**config.mk**
```make
export PLATFORM = ihp-sg13g2
export DESIGN_NAME = alu_seq_exec
export DESIGN_NICKNAME = d
export VERILOG_FILES = /design/src/rtl/alu_seq_exec.sv
export SDC_FILE = /design/constraint.sdc
export NUM_CORES = 1
export LEC_CHECK = 0
export BUFFER_PORTS_ARGS = -buffer_cell sg13g2_buf_4
export CELL_PAD_IN_SITES_DETAIL_PLACEMENT = 0
export CELL_PAD_IN_SITES_GLOBAL_PLACEMENT = 1
export CORE_MARGIN = 25
export CORE_UTILIZATION = 47
export CTS_BUF_LIST = sg13g2_buf_4
export DETAILED_ROUTE_END_ITERATION = 10
export PLACE_DENSITY = 0.92
export REMOVE_ABC_BUFFERS = 1
export SLEW_MARGIN = 0
export SYNTH_ARGS = -nofsm -noshare
export SYNTH_HDL_FRONTEND = slang
export SYNTH_SLANG_ARGS = --single-unit
```
**constraint.sdc**
```tcl
create_clock -name clk -period 3.15 [get_ports clk]
set_clock_uncertainty 0.05 [all_clocks]
set_input_delay 0.315 -clock clk [delete_from_list [all_inputs] [get_ports clk]]
set_output_delay 0.315 -clock clk [all_outputs]
set_load 0.005 [all_outputs]
```
**src/rtl/alu_seq_exec.sv**
```systemverilog
// Sequential ALU/branch execute unit with valid/ready handshake.
// Shifts retire one bit per cycle; all other codes complete in one cycle.
module alu_seq_exec (
  input  logic        clk,
  input  logic        rst,
  input  logic        flush,
  input  logic        in_valid,
  output logic        in_ready,
  input  logic [4:0]  aluctrl,
  input  logic [31:0] srca,
  input  logic [31:0] srcb,
  output logic        out_valid,
  input  logic        out_ready,
  output logic [31:0] result,
  output logic        branch_taken,
  output logic        zero,
  output logic        illegal
);

  typedef enum logic [1:0] {
    S_IDLE,
    S_SHIFT,
    S_DONE
  } state_t;

  state_t      state_q, state_d;
  logic [31:0] acc_q, acc_d;
  logic [4:0]  cnt_q, cnt_d;
  logic [1:0]  sop_q, sop_d;
  logic        sign_q, sign_d;
  logic        br_q, br_d;
  logic        ill_q, ill_d;
  logic        zero_q, zero_d;

  logic        accept;
  logic        is_shift;
  logic [4:0]  shamt;
  logic [31:0] alu_res;
  logic        alu_br;
  logic        alu_ill;
  logic [31:0] shifted;

  assign accept   = in_ready && in_valid && !flush;
  assign shamt    = srcb[4:0];
  assign is_shift = (aluctrl == 5'd5) || (aluctrl == 5'd6) ||
                    (aluctrl == 5'd7);

  always_comb begin
    alu_res = '0;
    alu_br  = 1'b0;
    alu_ill = 1'b0;
    case (aluctrl)
      5'd0:  alu_res = srca + srcb;
      5'd1:  alu_res = srca - srcb;
      5'd2:  alu_res = srca ^ srcb;
      5'd3:  alu_res = srca | srcb;
      5'd4:  alu_res = srca & srcb;
      5'd5,
      5'd6,
      5'd7:  alu_res = srca;
      5'd8:  alu_res = {31'd0, $signed(srca) < $signed(srcb)};
      5'd9:  alu_res = {31'd0, srca < srcb};
      5'd10: alu_br  = (srca == srcb);
      5'd11: alu_br  = (srca != srcb);
      5'd12: alu_br  = ($signed(srca) < $signed(srcb));
      5'd13: alu_br  = ($signed(srca) >= $signed(srcb));
      5'd14: alu_br  = (srca < srcb);
      5'd15: alu_br  = (srca >= srcb);
      5'd16: alu_res = srcb;
      default: alu_ill = 1'b1;
    endcase
  end

  // sop: 01 sll, 10 srl, 11 sra (low bits of the shift codes)
  always_comb begin
    shifted = acc_q;
    case (sop_q)
      2'b01:   shifted = {acc_q[30:0], 1'b0};
      2'b10:   shifted = {1'b0, acc_q[31:1]};
      2'b11:   shifted = {sign_q, acc_q[31:1]};
      default: shifted = acc_q;
    endcase
  end

  always_ff @(posedge clk) begin
    if (rst) begin
      state_q <= S_IDLE;
    end else begin
      state_q <= state_d;
    end
  end

  always_comb begin
    state_d = state_q;
    if (flush) begin
      state_d = S_IDLE;
    end else begin
      case (state_q)
        S_IDLE:
          if (accept)
            state_d = (is_shift && shamt != 5'd0) ? S_SHIFT : S_DONE;
        S_SHIFT:
          if (cnt_q == 5'd1) state_d = S_DONE;
        S_DONE:
          if (out_ready) state_d = S_IDLE;
        default: state_d = S_IDLE;
      endcase
    end
  end

  always_comb begin
    acc_d  = acc_q;
    cnt_d  = cnt_q;
    sop_d  = sop_q;
    sign_d = sign_q;
    br_d   = br_q;
    ill_d  = ill_q;
    zero_d = zero_q;
    if (accept) begin
      br_d  = alu_br;
      ill_d = alu_ill;
      if (is_shift && shamt != 5'd0) begin
        acc_d  = srca;
        cnt_d  = shamt;
        sop_d  = aluctrl[1:0];
        sign_d = srca[31];
        zero_d = 1'b0;
      end else begin
        acc_d  = alu_res;
        cnt_d  = 5'd0;
        zero_d = (alu_res == 32'd0);
      end
    end else if (state_q == S_SHIFT) begin
      acc_d  = shifted;
      cnt_d  = cnt_q - 5'd1;
      zero_d = (shifted == 32'd0);
    end
  end

  always_ff @(posedge clk) begin
    if (rst) begin
      acc_q  <= '0;
      cnt_q  <= '0;
      sop_q  <= '0;
      sign_q <= 1'b0;
      br_q   <= 1'b0;
      ill_q  <= 1'b0;
      zero_q <= 1'b0;
    end else begin
      acc_q  <= acc_d;
      cnt_q  <= cnt_d;
      sop_q  <= sop_d;
      sign_q <= sign_d;
      br_q   <= br_d;
      ill_q  <= ill_d;
      zero_q <= zero_d;
    end
  end

  always_comb begin
    in_ready     = (state_q == S_IDLE) && !rst;
    out_valid    = (state_q == S_DONE);
    result       = acc_q;
    branch_taken = br_q;
    zero         = zero_q;
    illegal      = ill_q;
  end

endmodule
```
==> flow_summary.json <==
{
  "status": "finished, final reports clean",
  "cts_buffers": 9,
  "post_cts_resized": 0,
  "synth_flop_cell": "dfrbpq_1",
  "first_pass_iters": 5,
  "dr_wl_metal3_mm": 21.9,
  "final_hold_viol_count": 0,
  "antenna_found_initial": 0,
  "synth_area_leaders": "dfrbpq_1 13%, o21ai_1 11%, a21oi_1 7.1%",
  "worst-path-stages": 15,
  "clock_latency_ns": 0.24,
  "start_kind": "input port",
  "cp_slowest_stage_delay_ns": 0.35,
  "start_util_pct": 48.0,
  "fin_util_pct": 52.4,
  "arrival_ns": 2.93,
  "place_congestion": 0.540,
  "wirelength_mm": 48.2,
  "ioPinCount": 111,
  "endpoint_kind": "flip-flop",
  "slowest_stage": "a221oi_1",
  "synth_warnings": 1,
  "ctsHoldBuffers": 0,
  "path_cells": "buf_4 > a22oi_1 > or3_1 > nand3b_1 > a221oi_1 > a21o_1 > nor3_2 > o21ai_1 > nand2b_1 > mux2_1 > a221oi_1 > nand4_1 > nor4_2 > nand4_1 > o21ai_1",
  "power_density_nw_per_um2": 102,
  "diodes": 0,
  "fp.dieW_microns": 238,
  "crit_path_start": "srca[1]",
  "fin_nets": 1746,
  "leakage_nw": 1090,
  "netlist_area_sq_um": 16700,
  "ctsLongestPathBuffers": 2,
  "yosysUniqueCellTypes": 43,
  "cts_tree": "built",
  "grt_max_degree": 9,
  "crit_type": "input port to flip-flop",
  "htreeDepth": 3,
  "clock_sinks": 45,
  "ant_nets": 0,
  "cp_max_fo": 7,
  "pre_cts_ws_ns": 0.122,
  "port_buffers": 110,
  "crit_path_end": "zero",
  "tightest_slew_ns": 0.430,
  "grt_pass1_wl_mm": 73.8,
  "required_ns": 3.21,
  "cts_setup_buffers": 0,
  "maxCapViolations": 0,
  "r2r_slack_ns": 0.89,
  "syn2layout_area_growth_pct": 9.07,
  "yosysSeqAreaShare_pct": 13.2,
  "synth_top_area_share_pct": 13.2,
  "die_area_sq_um": 56900,
  "period_needed_ns": 2.87,
  "clk_pin_slew_ns": 0.05,
  "cts-root-buf": "buf_4",
  "grt_usage_pct": 10.8,
  "ir_worst_vdd_mv": 2.36,
  "rsz0062_at_grt": "no",
  "die_h_microns": 238,
  "totalNegativeSetupSlack_ns": 0,
  "path_delay_family": "compound AO/OA/AOI/OAI gates",
  "metal4_length_mm": 3.67,
  "setup_viol": 0,
  "metal2Wirelength_mm": 22.6,
  "avgRoutedWirePerCell_microns": 28.8,
  "overflow": 0,
  "initialDrtViolationCount": 986,
  "path_buf_inv": 1,
  "grt_pass1_vias": 11100,
  "drive_gt1_share_pct": 8.79,
  "post-place-cells": 1661,
  "crit-reg2reg-launch": "state_q[1]",
  "reg2regPathDepth": 11,
  "power.total_mw": 1.86,
  "synth-seq-cells": 45,
  "route.detailed.drc": 0,
  "fanout_violations": 0,
  "timing.slew.headroom_pct": 82.8,
  "hp-class": "input port to flip-flop",
  "timing.final.crit_share_pct": 91.1,
  "holdWs_ns": 0.181,
  "dp_hpwl_mm": 39.8,
  "finalNonFillerCells": 1673,
  "placed_cell_area_sq_um": 18100,
  "tap_cells": 0,
  "vias": 11700,
  "final_area_sq_um": 18200,
  "synth_top_area_cell": "dfrbpq_1",
  "postSynthCellCount": 1514,
  "finalMaxSlewViolations": 0,
  "rows": 49,
  "viasPerCell": 6.96,
  "mostFrequentLayoutCell": "o21ai_1",
  "core_area_sq_um": 34800,
  "r2r-end": "zero",
  "fin_ws_ns": 0.280,
  "syn_area_per_cell_sq_um": 11.0,
  "fmax_ghz": 0.348,
  "final_cell_mix": "202 x o21ai_1, 148 x buf_1, 143 x nand2_1"
}
==> cells by family after synthesis <==
logic type	count (synthesis)	synth area share, %
other cells	1	0.0435
buf+inv	217	11.9
flops	45	13.2
xor+xnor	55	4.78
mux	39	4.25
compound gates	498	31.0
simple gates	659	34.9
==> cell usage after synthesis (20+ instances only) <==
cell / count
o21ai_1: 202
nand2_1: 143
nor2_1: 140
a21oi_1: 130
buf_1: 111
nor3_1: 78
a221oi_1: 68
nand2b_1: 66
inv_1: 56
a21o_1: 50
dfrbpq_1: 45
nand3_1: 45
a22oi_1: 42
mux2_1: 38
xnor2_1: 37
nor2b_1: 34
and2_1: 31
nor4_1: 22
or2_1: 21
buf_8: 20
==> report_power, final <==
part / internal (mW) / switching [mW]
Sequential: 0.799 / 0.0249
Combinational: 0.320 / 0.466
Clock: 0.108 / 0.138
Total: 1.23 / 0.629
==> worst min path at each step <==
stage | start | endpoint | slack (ns) | cells after the start
2_1_floorplan | sign_q | sign_q | 0.23 | 2
3_3_place_gp | sign_q | sign_q | 0.25 | 2
4_1_cts | flush | state_q[0] | 0.16 | 2
5_1_grt | flush | state_q[0] | 0.14 | 2
6_report | flush | state_q[0] | 0.18 | 2
3_5_place_dp | sign_q | sign_q | 0.25 | 2
==> registers in the layout, summed over array words and instances, names as in the netlist <==
signal,flops
zero,1
result,32
state_q,2
cnt_q,5
sop_q,2
branch_taken,1
illegal,1
sign_q,1
==> routing by layer <==
metal,global-route usage [%],share of wire (%),vias up
Metal5,0,0.058,-
Metal4,0.504,7.6,6
Metal3,17.4,45,546
Metal2,26.2,47,5441
Metal1,-,-,5659
==> worst reg2reg max path, stage delays in order (launching register included) <==
cell and delay, ns:
dfrbpq_1 0.23, nor2_1 0.10, and3_1 0.31, nand4_1 0.15, a21o_1 0.18, nor3_1 0.13
and4_1 0.21, and4_1 0.20, nand4_1 0.14, nor4_2 0.20, nand4_1 0.15, o21ai_1 0.10
==> final cells by class <==
type	count	area, sq um
timing repair buffer	263	2720
inverter	57	312
tie	45	327
clock inverter	3	16.3
sequential	45	2200
fill	2188	16500
multi-input combinational	1251	12500
clock buffer	9	131
Power figures use the tool's default switching activity.
